`src/rtl/d_phy_scnn_pkg.sv`:
```
// D-PHY clock-lane receiver shared types.
// State encoding, LP line codes and default timing constants.
package d_phy_scnn_pkg;

  typedef enum logic [3:0] {
    OFF,
    INIT,
    STOP,
    HS_RQST,
    HS_PREP,
    HS_CLK,
    HS_END,
    ULPS_RQST,
    ULPS,
    ULPS_EXIT,
    ERR
  } state_t;

  localparam logic [1:0] LP00 = 2'b00;
  localparam logic [1:0] LP01 = 2'b01;
  localparam logic [1:0] LP10 = 2'b10;
  localparam logic [1:0] LP11 = 2'b11;

  localparam int DEF_LP_FILT       = 2;
  localparam int DEF_T_INIT_CYC    = 100;
  localparam int DEF_T_TERM_EN_CYC = 4;
  localparam int DEF_CLK_MISS_CYC  = 8;
  localparam int DEF_T_WAKEUP_CYC  = 1000;

  localparam int CNT_W = 16;

  function automatic logic [CNT_W-1:0] sat_inc(
    input logic [CNT_W-1:0] v
  );
    return (&v) ? v : v + 1'b1;
  endfunction

endpackage

```
`src/rtl/d_phy_lp_deglitch.sv`:
```
// LP line-code filter: a new code is accepted only after it has
// been sampled LP_FILT times in a row.
module d_phy_lp_deglitch
  import d_phy_scnn_pkg::*;
#(
  parameter int LP_FILT = DEF_LP_FILT
) (
  input  logic       clk,
  input  logic       rst,
  input  logic [1:0] lp,
  output logic [1:0] lp_filt
);

  localparam int CW = $clog2(LP_FILT + 1);
  localparam logic [CW-1:0] RUN_MAX = CW'(LP_FILT);

  logic [1:0]    cand;
  logic [CW-1:0] run;
  logic [CW-1:0] run_d;

  always_comb begin
    run_d = CW'(1);
    if (lp == cand)
      run_d = (run >= RUN_MAX) ? run : run + 1'b1;
  end

  always_ff @(posedge clk) begin
    if (rst) begin
      cand    <= LP11;
      run     <= '0;
      lp_filt <= LP11;
    end else begin
      cand <= lp;
      run  <= run_d;
      if (run_d >= RUN_MAX)
        lp_filt <= lp;
    end
  end

endmodule

```
`src/rtl/d_phy_scnn.sv`:
```
// D-PHY clock-lane receiver control: LP sequencing, HS clock
// detection, ULPS handling and PPI status outputs.
module d_phy_scnn
  import d_phy_scnn_pkg::*;
#(
  parameter int LP_FILT       = DEF_LP_FILT,
  parameter int T_INIT_CYC    = DEF_T_INIT_CYC,
  parameter int T_TERM_EN_CYC = DEF_T_TERM_EN_CYC,
  parameter int CLK_MISS_CYC  = DEF_CLK_MISS_CYC,
  parameter int T_WAKEUP_CYC  = DEF_T_WAKEUP_CYC
) (
  input  logic       clk,
  input  logic       rst,
  input  logic       enable,
  input  logic [1:0] lp,
  input  logic       hs_clk_toggle,
  output logic       stopstate,
  output logic       rx_clk_active_hs,
  output logic       rx_ulps_clk_not,
  output logic       ulps_active_not,
  output logic       hs_term_en,
  output logic       err_control
);

  localparam logic [CNT_W-1:0] T_INIT = CNT_W'(T_INIT_CYC);
  localparam logic [CNT_W-1:0] T_TERM = CNT_W'(T_TERM_EN_CYC);
  localparam logic [CNT_W-1:0] T_MISS = CNT_W'(CLK_MISS_CYC);
  localparam logic [CNT_W-1:0] T_WAKE = CNT_W'(T_WAKEUP_CYC);

  state_t           state;
  state_t           state_d;
  logic [1:0]       lp_filt;
  logic [CNT_W-1:0] cnt;
  logic [CNT_W-1:0] cnt_d;
  logic [CNT_W-1:0] miss;
  logic [CNT_W-1:0] miss_d;
  logic             term_ok;

  d_phy_lp_deglitch #(
    .LP_FILT (LP_FILT)
  ) u_deglitch (
    .clk     (clk),
    .rst     (rst),
    .lp      (lp),
    .lp_filt (lp_filt)
  );

  assign term_ok = (state == HS_PREP) && (cnt >= T_TERM);

  always_ff @(posedge clk) begin
    if (rst) begin
      state <= OFF;
      cnt   <= '0;
      miss  <= '0;
    end else begin
      state <= state_d;
      cnt   <= cnt_d;
      miss  <= miss_d;
    end
  end

  always_comb begin
    miss_d = '0;
    if (!hs_clk_toggle)
      miss_d = (miss >= T_MISS) ? miss : miss + 1'b1;
  end

  always_comb begin
    state_d = state;
    case (state)
      OFF: state_d = INIT;
      INIT:
        if (lp_filt == LP11 && sat_inc(cnt) >= T_INIT)
          state_d = STOP;
      STOP:
        case (lp_filt)
          LP01:    state_d = HS_RQST;
          LP10:    state_d = ULPS_RQST;
          LP00:    state_d = ERR;
          default: state_d = STOP;
        endcase
      HS_RQST:
        case (lp_filt)
          LP00:    state_d = HS_PREP;
          LP11:    state_d = STOP;
          LP10:    state_d = ERR;
          default: state_d = HS_RQST;
        endcase
      HS_PREP:
        if (lp_filt == LP11)
          state_d = STOP;
        else if (hs_clk_toggle && term_ok)
          state_d = HS_CLK;
      // LP11 takes priority over clock activity
      HS_CLK:
        if (lp_filt == LP11)
          state_d = STOP;
        else if (miss_d >= T_MISS)
          state_d = HS_END;
      HS_END:
        if (lp_filt == LP11)
          state_d = STOP;
        else if (hs_clk_toggle)
          state_d = HS_CLK;
      ULPS_RQST:
        case (lp_filt)
          LP00:    state_d = ULPS;
          LP11:    state_d = STOP;
          LP01:    state_d = ERR;
          default: state_d = ULPS_RQST;
        endcase
      ULPS:
        case (lp_filt)
          LP10:    state_d = ULPS_EXIT;
          LP01:    state_d = ERR;
          LP11:    state_d = ERR;
          default: state_d = ULPS;
        endcase
      ULPS_EXIT:
        if (lp_filt == LP11)
          state_d = (cnt >= T_WAKE) ? STOP : ERR;
      ERR:
        if (lp_filt == LP11)
          state_d = STOP;
      default: state_d = OFF;
    endcase
    if (!enable)
      state_d = OFF;
  end

  // The Mark-1 cycle that triggers the ULPS exit counts toward wakeup.
  always_comb begin
    cnt_d = '0;
    if (state_d != state) begin
      if (state_d == ULPS_EXIT)
        cnt_d = CNT_W'(1);
    end else begin
      case (state)
        INIT:
          cnt_d = (lp_filt == LP11) ? sat_inc(cnt) : '0;
        HS_PREP,
        ERR:
          cnt_d = sat_inc(cnt);
        ULPS_EXIT:
          cnt_d = (lp_filt == LP10) ? sat_inc(cnt) : cnt;
        default:
          cnt_d = '0;
      endcase
    end
  end

  always_comb begin
    stopstate        = (state == STOP);
    rx_clk_active_hs = (state == HS_CLK);
    rx_ulps_clk_not  = (state != ULPS);
    ulps_active_not  = !((state == ULPS) || (state == ULPS_EXIT));
    hs_term_en       = (state == HS_CLK) || (state == HS_END) || term_ok;
    err_control      = (state == ERR) && (cnt == '0);
  end

endmodule

```
`config.mk`:
```
export PLATFORM = ihp-sg13g2
export DESIGN_NAME = d_phy_scnn
export DESIGN_NICKNAME = d
export VERILOG_FILES = /design/src/rtl/d_phy_scnn_pkg.sv /design/src/rtl/d_phy_lp_deglitch.sv /design/src/rtl/d_phy_scnn.sv
export SDC_FILE = /design/constraint.sdc
export NUM_CORES = 1
export LEC_CHECK = 0
export BUFFER_PORTS_ARGS = -buffer_cell sg13g2_buf_4
export CAP_MARGIN = 20
export CORE_ASPECT_RATIO = 1.4
export CORE_MARGIN = 17
export CORE_UTILIZATION = 58
export DETAILED_ROUTE_END_ITERATION = 16
export HOLD_SLACK_MARGIN = 0.05
export PLACE_DENSITY = 0.89
export SETUP_SLACK_MARGIN = 0.05
export SLEW_MARGIN = 20
export SYNTH_ARGS = -nofsm -noshare
export SYNTH_HDL_FRONTEND = slang
export SYNTH_SLANG_ARGS = --single-unit
```
`constraint.sdc`:
```
create_clock -name clk -period 4.4 [get_ports clk]
set_clock_uncertainty 0.2 [all_clocks]
set_input_delay 0.44 -clock clk [delete_from_list [all_inputs] [get_ports clk]]
set_output_delay 0.44 -clock clk [all_outputs]
set_load 0.05 [all_outputs]
```
; After elaboration in Yosys (flattened, before gate mapping)
; Index checks and enable logic that the tools add are counted.
[word_totals]
register_bits = 42
latchBits = 0
ram_bits = 0
mem_bits_ro = 0
output_inout_bits = 6
wordCells = 74
n_memories = 0
[op_classes]
add_sub_neg = 3
mul = 0
div_mod_pow = 0
n_lt_le_gt_ge = 7
n_eq_ne = 18
n_shift = 0
mux = 26
bitwise = 0
n_reduce_logical = 14
[op_table]
columns = operator, n
row1 = 2-to-1 mux 16 bit, 6
row2 = case mux 16 bit (3 select lines), 1
row3 = 2-to-1 mux 4 bit, 11
row4 = case mux 4 bit (11 select lines), 1
row5 = case mux 4 bit (3 select lines), 3
row6 = "adder 16 x 1 -> 16 bit, second input constant", 2
row7 = "greater-or-equal comparator 16 x 4 -> 1 bit, second input constant", 2
row8 = "== test 4 x 3 -> 1 bit, second input constant", 4
row9 = "== test 4 bit, second input constant", 4
row10 = "greater-or-equal comparator 16 x 10 -> 1 bit, second input constant", 1
row11 = "greater-or-equal comparator 16 x 3 -> 1 bit, second input constant", 1
row12 = "greater-or-equal comparator 16 x 7 -> 1 bit, second input constant", 1
row13 = logical NOT 16 bit, 1
row14 = AND reduction 16 bit, 1
row15 = "== test 4 x 2 -> 1 bit, second input constant", 2
row16 = "== test 2 bit, second input constant", 2
row17 = "== test 4 x 1 -> 1 bit, second input constant", 1
row18 = "greater-or-equal comparator 2 bit, second input constant", 2
row19 = logical AND 1 bit, 4
row20 = logical NOT 4 bit, 1
row21 = 2-to-1 mux 2 bit, 2
row22 = != test 4 bit, 1
row23 = "!= test 4 bit, second input constant", 1
row24 = case mux 2 bit (2 select lines), 1
row25 = other kinds (9), 12

; Depth between registers and ports, before layout
; Gate-level depths: netlist (run 1).
[logic_depth]
ltp_word = 11
mapped_depth = 12
ltp_nobuf = 8

; Modules after synthesis
; From an unflattened synthesis (run 1), not the netlist that was laid out.
[hier_totals]
hier_cells = 315
area_unflattened_um2 = 4817.0
[modules_own_cells]
columns = module, instances, cells_per_inst, area_each_um2, seq_area_each_um2
row1 = d_phy_scnn, 1, 289, 4319.8, 1763.6
row2 = d_phy_lp_deglitch, 1, 26, 497.1, 293.9

; Least setup slack after synthesis (run 1)
; No wires, ideal clock.
[synth_path]
kind = flip-flop to flip-flop
startpoint = register state[0]
endpoint = register cnt[14]
setup_ns = 0.139
arrival_ns = 1.659
slack_ns = 2.402
path_stages_with_launch = 12
n_path_buf = 4
period_less_slack_ns = 1.998
path_cell_list = dfrbpq_1 > buf_8 > buf_8 > nand2b_1 > nor2_1 > a221oi_1 > a21oi_2 > xnor2_1 > nand4_1 > buf_4 > buf_8 > a221oi_1
[synth_via]
word_cells_on_any_way = 29
[synth_lines]
columns = item, line
row1 = from (decl), d_phy_scnn.sv:30  ; state_t state;
row2 = from (signal assigned), d_phy_scnn.sv:56  ; state <= state_d;
row3 = == test 4 x 3 -> 1 bit *, -
row4 = via rx_clk_active_hs, d_phy_scnn.sv:18  ; output logic rx_clk_active_hs,
row5 = case mux 4 bit (11 select lines) *, d_phy_scnn.sv:70  ; case (state)
row6 = 2-to-1 mux 4 bit *, d_phy_scnn.sv:127  ; if (!enable)
row7 = != test 4 bit *, d_phy_scnn.sv:134  ; if (state_d != state) begin
row8 = != test 3 bit (no line) or 2-to-1 mux 16 bit (tied branches), -
row9 = to (signal assigned), d_phy_scnn.sv:57  ; cnt <= cnt_d;
row10 = to (decl), d_phy_scnn.sv:33  ; logic [CNT_W-1:0] cnt;
; Mark *: on every way through the listed nets, which the timed path passes. The rest lies on a longest branch.
; A chain may end at the register's enable or synchronous reset.

; Worst setup path after layout (run 1)
[layout_path]
startpoint = register state[3]
endpoint = register cnt[14]
[layout_via]
elab_chain_cells = 9
word_cells_on_any_way = 29
[layout_lines]
columns = item, line
row1 = == test 4 x 3 -> 1 bit, "d_phy_scnn.sv:48, d_phy_scnn.sv:70, d_phy_scnn.sv:138"
row2 = logical AND 1 bit, d_phy_scnn.sv:48  ; assign term_ok = (state == HS_PREP) && (cnt >= T_TERM);
row3 = logical AND 1 bit, d_phy_scnn.sv:92  ; else if (hs_clk_toggle && term_ok)
row4 = 2-to-1 mux 4 bit, d_phy_scnn.sv:92
row5 = 2-to-1 mux 4 bit, d_phy_scnn.sv:90  ; if (lp_filt == LP11)
row6 = case mux 4 bit (11 select lines), d_phy_scnn.sv:70
row7 = 2-to-1 mux 4 bit, d_phy_scnn.sv:127
row8 = != test 4 bit, d_phy_scnn.sv:134
row9 = != test 3 bit (no line) or 2-to-1 mux 16 bit (tied branches), -
; Parallel ways exist; a longest one is shown, timed or not.

==> results of run 1 <==
==> worst register-to-register path, delay by kind of cell (launching register included) <==
| family | cells | stage delay, ns |
|---|---|---|
| compound gates | 5 | 0.71 |
| buf+inv | 4 | 0.62 |
| flops | 1 | 0.23 |
| mux | 1 | 0.24 |
| simple gates | 2 | 0.28 |
==> state kept, by name (all words and copies together) (netlist names) <==
signal and cells:
u_deglitch.cand 2, u_deglitch.lp_filt 2, u_deglitch.run 2, state 4
cnt 16, miss 16
==> layer usage <==
layer | track usage | vias to the layer above | share of wire
Metal4 | 0.0009640 | 0 | 0.068
Metal1 | - | 1160 | -
Metal2 | 0.2256 | 967 | 0.58
Metal5 | 0 | - | 0
Metal3 | 0.08759 | 106 | 0.35
==> cells in the mapped netlist, drive strengths merged (2+ instances only) <==
cell type,count,area share
dfrbpq,42,0.45
nor2,36,0.057
nand2,28,0.045
and2,22,0.044
a21oi,21,0.043
o21ai,16,0.032
nor3,14,0.028
nand2b,13,0.026
nor2b,13,0.026
buf,12,0.045
inv,12,0.014
nand3,10,0.020
a21o,7,0.020
a221oi,7,0.022
a22oi,7,0.017
nor4,7,0.024
or2,7,0.014
and3,4,0.011
nand3b,4,0.011
nand4,4,0.0096
xor2,4,0.013
and4,3,0.0096
or3,2,0.0056
xnor2,2,0.0064
==> where the power goes <==
group / internal (mW) / switching [mW]
clock: 0.0792 / 0.0861
combinational: 0.0131 / 0.0228
sequential: 0.517 / 0.00257
total: 0.609 / 0.112
==> path summary, 6_finish.rpt <==
check / end / slack [ns] / cells after the start
setup / recovery: cnt[14] / 1.98 / 12
hold / removal: miss[6] / 0.08 / 1
setup reg to reg: cnt[14] / 1.98 / 12
hold reg to reg: miss[6] / 0.08 / 1
==> cells in the final DEF (no fill, tap or decap), types with 7 or more instances in the layout <==
cell type        netlist  final
sg13g2_dfrbpq_1       42     42
sg13g2_and2_1         22     22
sg13g2_nand2_1        28     28
sg13g2_nand3_1        10     10
sg13g2_nor3_1         14     14
sg13g2_a21o_1          7      7
sg13g2_inv_1          12     18
sg13g2_a22oi_1         7      7
sg13g2_buf_1           2     14
sg13g2_nand2b_1       13     13
sg13g2_o21ai_1        16     16
sg13g2_nor2_1         36     36
sg13g2_tiehi           1     42
sg13g2_a21oi_1        20     20
sg13g2_nor2b_1        13     13
sg13g2_buf_4           2     20
sg13g2_or2_1           7      7
sg13g2_a221oi_1        7      7
==> logic make-up after synthesis <==
| group | synth area share |
|---|---|
| xor gates and xnor gates | 0.01913 |
| other | 0.001594 |
| buffers and inverters | 0.05899 |
| and+or+nand+nor | 0.3304 |
| DFF | 0.4520 |
| muxes | 0.004384 |
| AOI/OAI and AO/OA | 0.1335 |
==> final cells by class <==
cell class                      count  area [µm²]  area share
Sequential cell                    42        2058      0.4057
Tie cell                           42       304.8     0.06011
Timing Repair Buffer               25       261.3     0.05152
Inverter                           12       65.32     0.01288
Clock buffer                        9       130.6     0.02576
Multi-Input combinational cell    232        2219      0.4376
Clock inverter                      6       32.66    0.006440
==> flow_summary.html, run 1 <==
<table>
<tr><th>Metric</th><th>Value</th></tr>
<tr><th colspan="2">Route</th></tr>
<tr><td>Routed Metal4 length</td><td>515 µm</td></tr>
<tr><td>Length of routed Metal3 wiring</td><td>2657 µm</td></tr>
<tr><td>Number of DRC markers in iteration 0</td><td>207</td></tr>
<tr><td>DRC</td><td>0</td></tr>
<tr><td>Post-detailed-route wirelength per cell</td><td>20.44 µm</td></tr>
<tr><td>Via-per-instance ratio</td><td>6.068</td></tr>
<tr><td>Post-route Metal2 wirelength</td><td>4350 µm</td></tr>
<tr><td>Total wirelength of the detailed-routed design</td><td>7523 µm</td></tr>
<tr><td>Total via count in the routed design</td><td>2233</td></tr>
<tr><td>Antenna violation net count after detailed routing</td><td>0</td></tr>
<tr><td>1st-pass router iterations</td><td>4</td></tr>
<tr><th colspan="2">Setup path</th></tr>
<tr><td>Endpoint type of the worst setup path</td><td>flop</td></tr>
<tr><td>Kind of launch point of the worst setup path</td><td>flop</td></tr>
<tr><td>Critical path buffers and inverters</td><td>4</td></tr>
<tr><td>Worst reg2reg startpoint</td><td>state[3]</td></tr>
<tr><td>Worst path top cell family by delay</td><td>compound AO/OA/AOI/OAI gates</td></tr>
<tr><td>Class of the most critical setup path</td><td>flop to flop</td></tr>
<tr><td>Data arrival at the endpoint of the critical path</td><td>2.30 ns</td></tr>
<tr><td>Cells along the critical path</td><td>buf_1 &gt; buf_1 &gt; nand3b_1 &gt; o21ai_1 &gt; a21o_1 &gt; a221oi_1 &gt; mux2_2 &gt; a221oi_1 &gt; nand4_1 &gt; buf_1 &gt; buf_1 &gt; a221oi_1</td></tr>
<tr><td>Library cell contributing the largest single delay on the critical path</td><td>sg13g2_a221oi_1</td></tr>
<tr><td>Worst Path Max Fanout</td><td>8</td></tr>
<tr><td>Crit path largest cell delay</td><td>0.24 ns</td></tr>
<tr><td>Worst EP required</td><td>4.29 ns</td></tr>
<tr><td>Setup crit start</td><td>state[3]</td></tr>
<tr><td>Most used cell along the critical path</td><td>sg13g2_buf_1</td></tr>
<tr><th colspan="2">Timing</th></tr>
<tr><td>Pins over their fanout limit</td><td>0</td></tr>
<tr><td>Slew at the pin with the worst max-slew slack</td><td>0.5494 ns</td></tr>
<tr><td>Worst relative slew slack</td><td>0.7809</td></tr>
<tr><td>Unrepaired setup endpoints after global routing</td><td>no</td></tr>
<tr><td>Finish-stage setup viols</td><td>0</td></tr>
<tr><td>Worst setup margin</td><td>1.982 ns</td></tr>
<tr><td>Final hold violation count</td><td>0</td></tr>
<tr><td>Crit path time final</td><td>2.418 ns</td></tr>
<tr><td>Highest Clock Rate</td><td>0.4136 GHz</td></tr>
<tr><td>Total negative slack</td><td>0 ns</td></tr>
<tr><td>Part of the cycle the worst path needs</td><td>0.5495</td></tr>
<tr><td>Number of max-slew violations in the final report</td><td>0</td></tr>
<tr><td>Worst hold slack</td><td>0.07858 ns</td></tr>
<tr><th colspan="2">Placed design</th></tr>
<tr><td>Cell area reported after detailed placement</td><td>4908 µm²</td></tr>
<tr><td>Detailed placer's ending HPWL</td><td>5955 µm</td></tr>
<tr><td>Number of I/O port buffers</td><td>11</td></tr>
<tr><td>Post-placement setup slack</td><td>2.009 ns</td></tr>
<tr><td>Placed Instances</td><td>353</td></tr>
<tr><td>Final RePlAce weighted congestion</td><td>0.4738</td></tr>
<tr><th colspan="2">Clocking</th></tr>
<tr><td>Root buffer selected by CTS</td><td>sg13g2_buf_4</td></tr>
<tr><td>Clock tree sinks</td><td>42</td></tr>
<tr><td>Hold buffer count at cts</td><td>0</td></tr>
<tr><td>Post-cts resize count</td><td>0</td></tr>
<tr><td>H-tree depth</td><td>3</td></tr>
<tr><td>Number of buffers created by CTS</td><td>9</td></tr>
<tr><td>CTS tree</td><td>built</td></tr>
<tr><td>Clock transition at the registers of the reported paths</td><td>0.04 ns</td></tr>
<tr><td>Clock latency on the worst-skew pair</td><td>0.23 ns</td></tr>
<tr><td>Post-CTS setup-driven buffer insertion count</td><td>0</td></tr>
<tr><td>Max clock buf depth</td><td>2</td></tr>
<tr><th colspan="2">Final layout</th></tr>
<tr><td>Number of filler cells placed in the layout</td><td>384</td></tr>
<tr><td>Finished Layout Cells</td><td>368</td></tr>
<tr><td>Util after Layout</td><td>0.6679</td></tr>
<tr><td>Total Nets Final</td><td>370</td></tr>
<tr><td>Number of antenna cells inserted</td><td>0</td></tr>
<tr><td>Fraction of final layout cells sized beyond drive strength 1</td><td>0.06793</td></tr>
<tr><td>Final instance area</td><td>5071 µm²</td></tr>
<tr><td>Synth-to-Final Area Change</td><td>11.40%</td></tr>
<tr><th colspan="2">Min path</th></tr>
<tr><td>Min-delay worst type</td><td>flop to flop</td></tr>
<tr><td>Startpoint of the lowest-slack hold path</td><td>miss[6]</td></tr>
<tr><th colspan="2">Floorplan</th></tr>
<tr><td>Total die area</td><td>15110 µm²</td></tr>
<tr><td>Core area</td><td>7593 µm²</td></tr>
<tr><td>Floorplan die width</td><td>108.9 µm</td></tr>
<tr><td>Number of well taps</td><td>0</td></tr>
<tr><td>Starting density of the core</td><td>0.5995</td></tr>
<tr><td>Die height</td><td>138.8 µm</td></tr>
<tr><td>Cell row count</td><td>27</td></tr>
<tr><td>I/O pin cnt</td><td>12</td></tr>
<tr><th colspan="2">Global routing</th></tr>
<tr><td>Aggregate global routing overflow</td><td>0</td></tr>
<tr><td>Number of global-route vias before repair</td><td>2121</td></tr>
<tr><td>Tot GR Track Use</td><td>0.07345</td></tr>
<tr><td>Pin count of the biggest net entering global routing</td><td>9</td></tr>
<tr><td>Initial antenna violation count</td><td>0</td></tr>
<tr><td>Wire length of the first global-routing pass</td><td>12530 µm</td></tr>
<tr><th colspan="2">Synth</th></tr>
<tr><td>Prevailing post-synth register cell</td><td>sg13g2_dfrbpq_1</td></tr>
<tr><td>Combined area of all synthesized cells</td><td>4552 µm²</td></tr>
<tr><td>Sequential fraction of the synthesis area</td><td>0.4520</td></tr>
<tr><td>Number of distinct standard cells referenced by the synthesized netlist</td><td>31</td></tr>
<tr><td>Yosys warning count</td><td>1</td></tr>
<tr><td>Syn_area_per_cell</td><td>15.23 µm²</td></tr>
<tr><td>FF+latch count, synth</td><td>42</td></tr>
<tr><td>Number of standard cells after synthesis</td><td>299</td></tr>
<tr><th colspan="2">Power</th></tr>
<tr><td>Leakage</td><td>179.2 nW</td></tr>
<tr><td>Overall power after layout</td><td>0.7209 mW</td></tr>
<tr><td>Power density cells</td><td>142.1 nW/µm²</td></tr>
<tr><td>Peak supply drop</td><td>1.027 mV</td></tr>
<tr><th colspan="2">Job</th></tr>
<tr><td># Max-Cap Violations</td><td>0</td></tr>
<tr><th colspan="2">Run status</th></tr>
<tr><td>Run status</td><td>completed</td></tr>
</table>
Power figures use the tool's default switching activity.
==> run 2, diff against run 1 <==
Settings changed: ABC_AREA set to 1.
Clock period 4.4 ns to 2.45 ns, I/O delays scaled along.
==> run 2 against run 1 <==
- the flow now finishes with violations (negative setup slack)
- utilization is 4.6 points higher
- first-iteration DRC count rose by 7.7%
- sequential power increased by 80%
- critical path type unchanged
- largest power group unchanged
==> flow_summary.html, run 2 <==
<table>
<tr><th>Metric</th><th>Value</th></tr>
<tr><th colspan="2">Clocking</th></tr>
<tr><td>Number of buffers created by CTS</td><td>9</td></tr>
<tr><td>Clock latency on the worst-skew pair</td><td>0.23 ns</td></tr>
<tr><td>CTS tree</td><td>built</td></tr>
<tr><td>Root buffer selected by CTS</td><td>sg13g2_buf_4</td></tr>
<tr><td>Clock tree sinks</td><td>42</td></tr>
<tr><td>H-tree depth</td><td>3</td></tr>
<tr><td>Clock transition at the registers of the reported paths</td><td>0.05 ns</td></tr>
<tr><td>Max clock buf depth</td><td>2</td></tr>
<tr><th colspan="2">Final layout</th></tr>
<tr><td>Number of antenna cells inserted</td><td>0</td></tr>
<tr><td>Synth-to-Final Area Change</td><td>19.25%</td></tr>
<tr><td>Most frequent cells in the layout</td><td>77 x sg13g2_nand2_1, 63 x sg13g2_nor2_1, 62 x sg13g2_inv_1</td></tr>
<tr><td>Total Nets Final</td><td>485</td></tr>
<tr><td>Largest registers</td><td>cnt: 16 flops, miss: 16 flops, state: 4 flops</td></tr>
<tr><td>Number of filler cells placed in the layout</td><td>407</td></tr>
<tr><td>Most common library cell in the layout ignoring fill and taps</td><td>sg13g2_nand2_1</td></tr>
<tr><td>Fraction of final layout cells sized beyond drive strength 1</td><td>0.1429</td></tr>
<tr><td>Util after Layout</td><td>0.7134</td></tr>
<tr><th colspan="2">Timing</th></tr>
<tr><td>Highest Clock Rate</td><td>0.4052 GHz</td></tr>
<tr><td>Pins over their fanout limit</td><td>0</td></tr>
<tr><td>Crit path time final</td><td>2.468 ns</td></tr>
<tr><td>Worst setup margin</td><td>-0.01821 ns</td></tr>
<tr><td>Slew at the pin with the worst max-slew slack</td><td>0.2920 ns</td></tr>
<tr><td>Final hold violation count</td><td>0</td></tr>
<tr><td>Unrepaired setup endpoints after global routing</td><td>yes</td></tr>
<tr><td>Number of max-slew violations in the final report</td><td>0</td></tr>
<tr><td>Finish-stage setup viols</td><td>9</td></tr>
<tr><td>Worst relative slew slack</td><td>0.8836</td></tr>
<tr><td>Part of the cycle the worst path needs</td><td>1.007</td></tr>
<tr><th colspan="2">Setup path</th></tr>
<tr><td>Kind of launch point of the worst setup path</td><td>flop</td></tr>
<tr><td>Endpoint type of the worst setup path</td><td>flop</td></tr>
<tr><td>Register-to-Register Setup Slack</td><td>-0.02 ns</td></tr>
<tr><td>Class of the most critical setup path</td><td>flop to flop</td></tr>
<tr><td>Worst EP required</td><td>2.36 ns</td></tr>
<tr><td>Cells on worst reg2reg path</td><td>18</td></tr>
<tr><td>Data arrival at the endpoint of the critical path</td><td>2.38 ns</td></tr>
<tr><td>Worst Path Max Fanout</td><td>5</td></tr>
<tr><th colspan="2">Placed design</th></tr>
<tr><td>Post-placement setup slack</td><td>-0.05963 ns</td></tr>
<tr><td>Final RePlAce weighted congestion</td><td>0.4536</td></tr>
<tr><td>Detailed placer's ending HPWL</td><td>6661 µm</td></tr>
<tr><td>Number of I/O port buffers</td><td>11</td></tr>
<tr><th colspan="2">Route</th></tr>
<tr><td>Post-detailed-route wirelength per cell</td><td>18.16 µm</td></tr>
<tr><td>Antenna violation net count after detailed routing</td><td>0</td></tr>
<tr><td>DRC</td><td>0</td></tr>
<tr><td>Total via count in the routed design</td><td>2659</td></tr>
<tr><td>Total wirelength of the detailed-routed design</td><td>8771 µm</td></tr>
<tr><td>1st-pass router iterations</td><td>7</td></tr>
<tr><td>Via-per-instance ratio</td><td>5.505</td></tr>
<tr><td>Number of DRC markers in iteration 0</td><td>223</td></tr>
<tr><th colspan="2">Synth</th></tr>
<tr><td>Yosys warning count</td><td>1</td></tr>
<tr><td>Leading cell type by number of instances after synthesis</td><td>sg13g2_nand2_1</td></tr>
<tr><td>Cell type with the largest total area after synthesis</td><td>sg13g2_dfrbpq_1</td></tr>
<tr><td>Syn_area_per_cell</td><td>12.47 µm²</td></tr>
<tr><td>Sequential fraction of the synthesis area</td><td>0.4231</td></tr>
<tr><td>Cell types with the largest area share after synthesis</td><td>sg13g2_dfrbpq_1 42%, sg13g2_nand2_1 12%, sg13g2_nor2_1 11%</td></tr>
<tr><td>Number of distinct standard cells referenced by the synthesized netlist</td><td>25</td></tr>
<tr><td>Number of standard cells after synthesis</td><td>390</td></tr>
<tr><td>Prevailing post-synth register cell</td><td>sg13g2_dfrbpq_1</td></tr>
<tr><td>Top cell type's share of synthesized area</td><td>0.4231</td></tr>
<tr><td>Commonest cells in the netlist</td><td>81 x sg13g2_nand2_1, 76 x sg13g2_nor2_1, 57 x sg13g2_inv_1</td></tr>
<tr><td>Combined area of all synthesized cells</td><td>4863 µm²</td></tr>
<tr><td>FF+latch count, synth</td><td>42</td></tr>
<tr><th colspan="2">Floorplan</th></tr>
<tr><td>I/O pin cnt</td><td>12</td></tr>
<tr><td>Cell row count</td><td>28</td></tr>
<tr><td>Starting density of the core</td><td>0.5982</td></tr>
<tr><td>Total die area</td><td>15850 µm²</td></tr>
<tr><td>Number of well taps</td><td>0</td></tr>
<tr><td>Floorplan die width</td><td>111.4 µm</td></tr>
<tr><td>Die height</td><td>142.3 µm</td></tr>
<tr><td>Core area</td><td>8129 µm²</td></tr>
<tr><th colspan="2">Min path</th></tr>
<tr><td>Min-delay worst type</td><td>flop to flop</td></tr>
<tr><td>Cell count of the worst hold path</td><td>2</td></tr>
<tr><th colspan="2">Power</th></tr>
<tr><td>Power density cells</td><td>226.2 nW/µm²</td></tr>
<tr><td>Peak supply drop</td><td>5.641 mV</td></tr>
<tr><td>Leakage</td><td>175.0 nW</td></tr>
<tr><th colspan="2">Run status</th></tr>
<tr><td>Run status</td><td>finished with violations</td></tr>
<tr><td>Failing checks</td><td>negative setup slack</td></tr>
<tr><th colspan="2">Global routing</th></tr>
<tr><td>Wire length of the first global-routing pass</td><td>14170 µm</td></tr>
<tr><td>Number of global-route vias before repair</td><td>2496</td></tr>
<tr><td>Aggregate global routing overflow</td><td>0</td></tr>
<tr><td>Pin count of the biggest net entering global routing</td><td>9</td></tr>
<tr><td>Tot GR Track Use</td><td>0.07975</td></tr>
<tr><td>Initial antenna violation count</td><td>0</td></tr>
<tr><th colspan="2">Job</th></tr>
<tr><td># Max-Cap Violations</td><td>0</td></tr>
</table>
==> run 2: cell count changes after synthesis, sizes merged, moves of 9 or more <==
cell	before	now
and2	22	0
inv	12	58
nand2	28	85
nand2b	13	2
nand3	10	34
nor2	36	84
o21ai	16	7
==> run 2: area by class of cell <==
type / instances / area, µm² / area share
Clock inverter: 6 / 32.66 / 0.005632
Clock buffer: 9 / 130.6 / 0.02253
Inverter: 58 / 319.3 / 0.05507
Tie cell: 42 / 304.8 / 0.05257
Sequential cell: 42 / 2061 / 0.3554
Timing Repair Buffer: 44 / 469.9 / 0.08104
Multi-Input combinational cell: 282 / 2480 / 0.4277
==> run 2: routing by layer <==
layer / part of all wire / track usage / wire length (µm)
Metal2: 0.57 / 0.2373 / 5029
Metal3: 0.35 / 0.09820 / 3099
Metal5: 0 / 0 / 0
Metal4: 0.073 / 0.003082 / 642
==> run 2: worst max-delay path: stages, from the launching register on <==
cell and delay (ns):
sg13g2_dfrbpq_2 0.20, sg13g2_nand3_1 0.13, sg13g2_nor3_2 0.14, sg13g2_nand3_1 0.12
sg13g2_buf_4 0.12, sg13g2_nor3_2 0.13, sg13g2_xnor2_1 0.14, sg13g2_nor2b_2 0.13
sg13g2_nand3_1 0.14, sg13g2_nand2b_1 0.09, sg13g2_nand2_2 0.07, sg13g2_nand3_1 0.06
sg13g2_nand2_1 0.07, sg13g2_nor2b_2 0.09, sg13g2_nand3_1 0.20, sg13g2_buf_2 0.15
sg13g2_nor2b_1 0.06, sg13g2_nor2_1 0.04, sg13g2_nor2_1 0.05
==> run 2: what timing repair did <==
action                     CTS  global route
setup endpoints to repair   12            16
hold buffers                 3             0
gates resized for setup      1            29
hold endpoints to repair     7             0
pin swaps                    1            19
setup buffers                4            12
==> run 2: metrics by stage <==
stage	std cells	TNS, ns	instance area (µm²)	total power [mW]	hold WS (ns)
floorplan	431	0	5160	0.9891	0.05377
global placement	449	0	5347	1.006	0.06410
detailed placement	449	-0.4593	5347	1.008	0.06934
CTS	471	0	5597	1.305	0.07919
global route	483	-2.617	5799	1.360	0.06397
finish	483	-0.06489	5799	1.312	0.07649
==> run 2: kinds of logic after synthesis <==
family / Yosys count / synth area share
xor+xnor: 9 / 0.02687
simple gates: 244 / 0.4127
buf+inv: 65 / 0.08097
other cells: 1 / 0.001493
compound gates: 29 / 0.05484
flops: 42 / 0.4231
==> run 2: worst paths after layout <==
check / from / end
max: cnt[0] / cnt[0]
min: miss[14] / miss[14]
max reg2reg: cnt[0] / cnt[0]
min reg2reg: miss[14] / miss[14]
==> run 2: report_power, final <==
| group | switching, mW | total, mW | internal, mW |
|---|---|---|---|
| combinational | 0.0483 | 0.0773 | 0.0290 |
| sequential | 0.00553 | 0.935 | 0.929 |
| clock | 0.157 | 0.300 | 0.142 |
| total | 0.211 | 1.31 | 1.10 |
==> run 3, diff against run 2 <==
Clock period 2.45 ns to 3 ns, I/O delays scaled along.
==> run 3 against run 2 <==
- the run now ends clean
- clock power decreased by 17%
- flip-flop and latch count unchanged
- clock-buffer cell count unchanged
- global-route usage about the same
- sequential power decreased by 18%
- via count decreased by 2.6%
- non-clock buffer count decreased by 22
- design area decreased by 5.2%
- hold slack got worse by 0.0062 ns
- cell count decreased by 4.6%
- critical path type unchanged
- largest power group unchanged
- highest routed layer unchanged
==> flow_summary.html, run 3 (same netlist as run 2, synthesis figures left out) <==
<table>
<tr><th>Metric</th><th>Value</th></tr>
<tr><th colspan="2">Power</th></tr>
<tr><td>Clock network fraction of total power</td><td>0.233</td></tr>
<tr><td>Peak supply drop</td><td>2.253 mV</td></tr>
<tr><td>Switching Share</td><td>0.1622</td></tr>
<tr><td>Power density cells</td><td>193.4 nW/µm²</td></tr>
<tr><td>Total net switching power</td><td>0.1724 mW</td></tr>
<tr><td>Sequential power share</td><td>0.718</td></tr>
<tr><td>Total internal power</td><td>0.8903 mW</td></tr>
<tr><td>Comb pwr share</td><td>0.049</td></tr>
<tr><td>Leakage</td><td>180.6 nW</td></tr>
<tr><td>Overall power after layout</td><td>1.063 mW</td></tr>
<tr><th colspan="2">Clocking</th></tr>
<tr><td>Number of buffers created by CTS</td><td>9</td></tr>
<tr><td>H-tree depth</td><td>3</td></tr>
<tr><td>Clock transition at the registers of the reported paths</td><td>0.05 ns</td></tr>
<tr><td>Clock tree sinks</td><td>42</td></tr>
<tr><td>Max clock buf depth</td><td>2</td></tr>
<tr><td>Post-cts resize count</td><td>0</td></tr>
<tr><td>Clock latency on the worst-skew pair</td><td>0.23 ns</td></tr>
<tr><td>CTS tree</td><td>built</td></tr>
<tr><td>Root buffer selected by CTS</td><td>sg13g2_buf_4</td></tr>
<tr><th colspan="2">Min path</th></tr>
<tr><td>Cell count of the worst hold path</td><td>3</td></tr>
<tr><td>Worst hold path endpoint</td><td>state[1]</td></tr>
<tr><td>Startpoint of the lowest-slack hold path</td><td>enable</td></tr>
<tr><td>Min-delay worst type</td><td>input pin to flop</td></tr>
<tr><th colspan="2">Floorplan</th></tr>
<tr><td>Starting density of the core</td><td>0.5982</td></tr>
<tr><td>Number of well taps</td><td>0</td></tr>
<tr><td>Cell row count</td><td>28</td></tr>
<tr><td>Core area</td><td>8129 µm²</td></tr>
<tr><td>Die height</td><td>142.3 µm</td></tr>
<tr><td>Total die area</td><td>15850 µm²</td></tr>
<tr><td>Floorplan die width</td><td>111.4 µm</td></tr>
<tr><td>I/O pin cnt</td><td>12</td></tr>
<tr><th colspan="2">Timing</th></tr>
<tr><td>Pins over their fanout limit</td><td>0</td></tr>
<tr><td>Finish-stage setup viols</td><td>0</td></tr>
<tr><td>Number of max-slew violations in the final report</td><td>0</td></tr>
<tr><td>Slew at the pin with the worst max-slew slack</td><td>0.2972 ns</td></tr>
<tr><td>Highest Clock Rate</td><td>0.3839 GHz</td></tr>
<tr><td>Part of the cycle the worst path needs</td><td>0.8683</td></tr>
<tr><td>Worst relative slew slack</td><td>0.8815</td></tr>
<tr><td>Final hold violation count</td><td>0</td></tr>
<tr><td>Worst setup margin</td><td>0.3950 ns</td></tr>
<tr><td>Total negative slack</td><td>0 ns</td></tr>
<tr><td>Unrepaired setup endpoints after global routing</td><td>no</td></tr>
<tr><td>Crit path time final</td><td>2.605 ns</td></tr>
<tr><th colspan="2">Global routing</th></tr>
<tr><td>Tot GR Track Use</td><td>0.08002</td></tr>
<tr><td>Pin count of the biggest net entering global routing</td><td>9</td></tr>
<tr><td>Initial antenna violation count</td><td>0</td></tr>
<tr><td>Number of global-route vias before repair</td><td>2483</td></tr>
<tr><td>Aggregate global routing overflow</td><td>0</td></tr>
<tr><td>Wire length of the first global-routing pass</td><td>14310 µm</td></tr>
<tr><th colspan="2">Final layout</th></tr>
<tr><td>Finished Layout Cells</td><td>461</td></tr>
<tr><td>Fraction of final layout cells sized beyond drive strength 1</td><td>0.08894</td></tr>
<tr><td>Most frequent cells in the layout</td><td>81 x sg13g2_nand2_1, 76 x sg13g2_nor2_1, 63 x sg13g2_inv_1</td></tr>
<tr><td>Total Nets Final</td><td>463</td></tr>
<tr><td>FF+latch area</td><td>2058 µm²</td></tr>
<tr><td>Number of antenna cells inserted</td><td>0</td></tr>
<tr><td>Area taken by multi-input logic gates</td><td>2404 µm²</td></tr>
<tr><td>Most common library cell in the layout ignoring fill and taps</td><td>sg13g2_nand2_1</td></tr>
<tr><td>Number of filler cells placed in the layout</td><td>453</td></tr>
<tr><td>Synth-to-Final Area Change</td><td>13.02%</td></tr>
<tr><td>Largest registers</td><td>cnt: 16 flops, miss: 16 flops, state: 4 flops</td></tr>
<tr><th colspan="2">Route</th></tr>
<tr><td>Number of DRC markers in iteration 0</td><td>322</td></tr>
<tr><td>Antenna violation net count after detailed routing</td><td>0</td></tr>
<tr><td>1st-pass router iterations</td><td>7</td></tr>
<tr><td>Via-per-instance ratio</td><td>5.620</td></tr>
<tr><td>Post-detailed-route wirelength per cell</td><td>18.14 µm</td></tr>
<tr><td>Total via count in the routed design</td><td>2591</td></tr>
<tr><td>Total wirelength of the detailed-routed design</td><td>8364 µm</td></tr>
<tr><td>DRC</td><td>0</td></tr>
<tr><th colspan="2">Setup path</th></tr>
<tr><td>Worst reg2reg startpoint</td><td>cnt[0]</td></tr>
<tr><td>Worst Path Max Fanout</td><td>8</td></tr>
<tr><td>Kind of launch point of the worst setup path</td><td>flop</td></tr>
<tr><td>Cells on worst reg2reg path</td><td>18</td></tr>
<tr><td>Register-to-Register Setup Slack</td><td>0.40 ns</td></tr>
<tr><td>Endpoint type of the worst setup path</td><td>flop</td></tr>
<tr><td>Data arrival at the endpoint of the critical path</td><td>2.51 ns</td></tr>
<tr><td>Class of the most critical setup path</td><td>flop to flop</td></tr>
<tr><td>Worst reg2reg path endpoint</td><td>cnt[13]</td></tr>
<tr><td>Worst EP required</td><td>2.90 ns</td></tr>
<tr><th colspan="2">Placed design</th></tr>
<tr><td>Post-placement setup slack</td><td>0.4626 ns</td></tr>
<tr><td>Number of I/O port buffers</td><td>11</td></tr>
<tr><td>Final RePlAce weighted congestion</td><td>0.5005</td></tr>
<tr><td>Detailed placer's ending HPWL</td><td>6602 µm</td></tr>
<tr><td>Placed Instances</td><td>445</td></tr>
<tr><th colspan="2">Job</th></tr>
<tr><td># Max-Cap Violations</td><td>0</td></tr>
<tr><th colspan="2">Run status</th></tr>
<tr><td>Run status</td><td>completed</td></tr>
</table>
==> run 3: how the worst max path moves through the flow <==
stage                         end  slack, ns  startpoint  cells past startpoint
final                     cnt[13]       0.40      cnt[0]                     18
after global routing       cnt[7]        0.1    miss[14]                     20
after CTS                 cnt[13]       0.43      cnt[1]                     18
after detailed placement   cnt[5]       0.46      cnt[1]                     19
after global placement     cnt[5]       0.54      cnt[1]                     17
after floorplan            cnt[5]       0.79    state[2]                     15
==> run 3: cell type report <==
cell class / instances / share of cell area
tie cells: 42 / 0.05546
inverters: 58 / 0.05777
multi-input cells: 282 / 0.4374
flip-flops and latches: 42 / 0.3744
clock buffers: 9 / 0.02377
repair buffers: 22 / 0.04523
clock inverters: 6 / 0.005943
==> run 3: power groups by stage <==
stage | logic [mW] | clock network (mW) | registers [mW]
3_5_place_dp | 0.0494 | 0 | 0.773
4_1_cts | 0.0505 | 0.255 | 0.763
2_1_floorplan | 0.0365 | 0 | 0.771
6_report | 0.0517 | 0.248 | 0.763
3_3_place_gp | 0.0480 | 0 | 0.772
5_1_grt | 0.0587 | 0.281 | 0.762
==> run 3: repair_timing <==
item,in CTS,in global routing
setup buffers,0,0
hold endpoints to repair,1,0
hold buffers,1,0
==> run 3: critical path: stages (launching register included) <==
cell	delay, ns
sg13g2_dfrbpq_1	0.21
sg13g2_nand3_1	0.16
sg13g2_nor3_2	0.14
sg13g2_nand3_1	0.23
sg13g2_nor2_1	0.12
sg13g2_xnor2_1	0.12
sg13g2_nand3_1	0.11
sg13g2_nor2b_1	0.07
sg13g2_nand3_1	0.12
sg13g2_nand2b_1	0.08
sg13g2_nand2_2	0.06
sg13g2_nand3_1	0.06
sg13g2_nand2_1	0.07
sg13g2_nor2b_2	0.08
sg13g2_nand3_1	0.22
sg13g2_buf_1	0.24
sg13g2_nor2_2	0.08
sg13g2_nor2_1	0.04
sg13g2_nor2_1	0.06
==> run 3: metal layers <==
metal / global-route usage / vias to the layer above / wire, µm
Metal5: 0 / - / 0
Metal4: 0.002465 / 0 / 645
Metal3: 0.1021 / 122 / 3002
Metal2: 0.2339 / 1119 / 4716
Metal1: - / 1350 / -
==> run 3: stage by stage <==
step | hold slack [ns] | instance area, µm² | util
CTS | 0.05763 | 5496 | 0.6761
global placement | 0.06423 | 5316 | 0.6540
floorplan | 0.05377 | 5160 | -
finish | 0.07029 | 5496 | 0.6761
detailed placement | 0.06618 | 5316 | 0.6540
global route | 0.05062 | 5496 | 0.6761
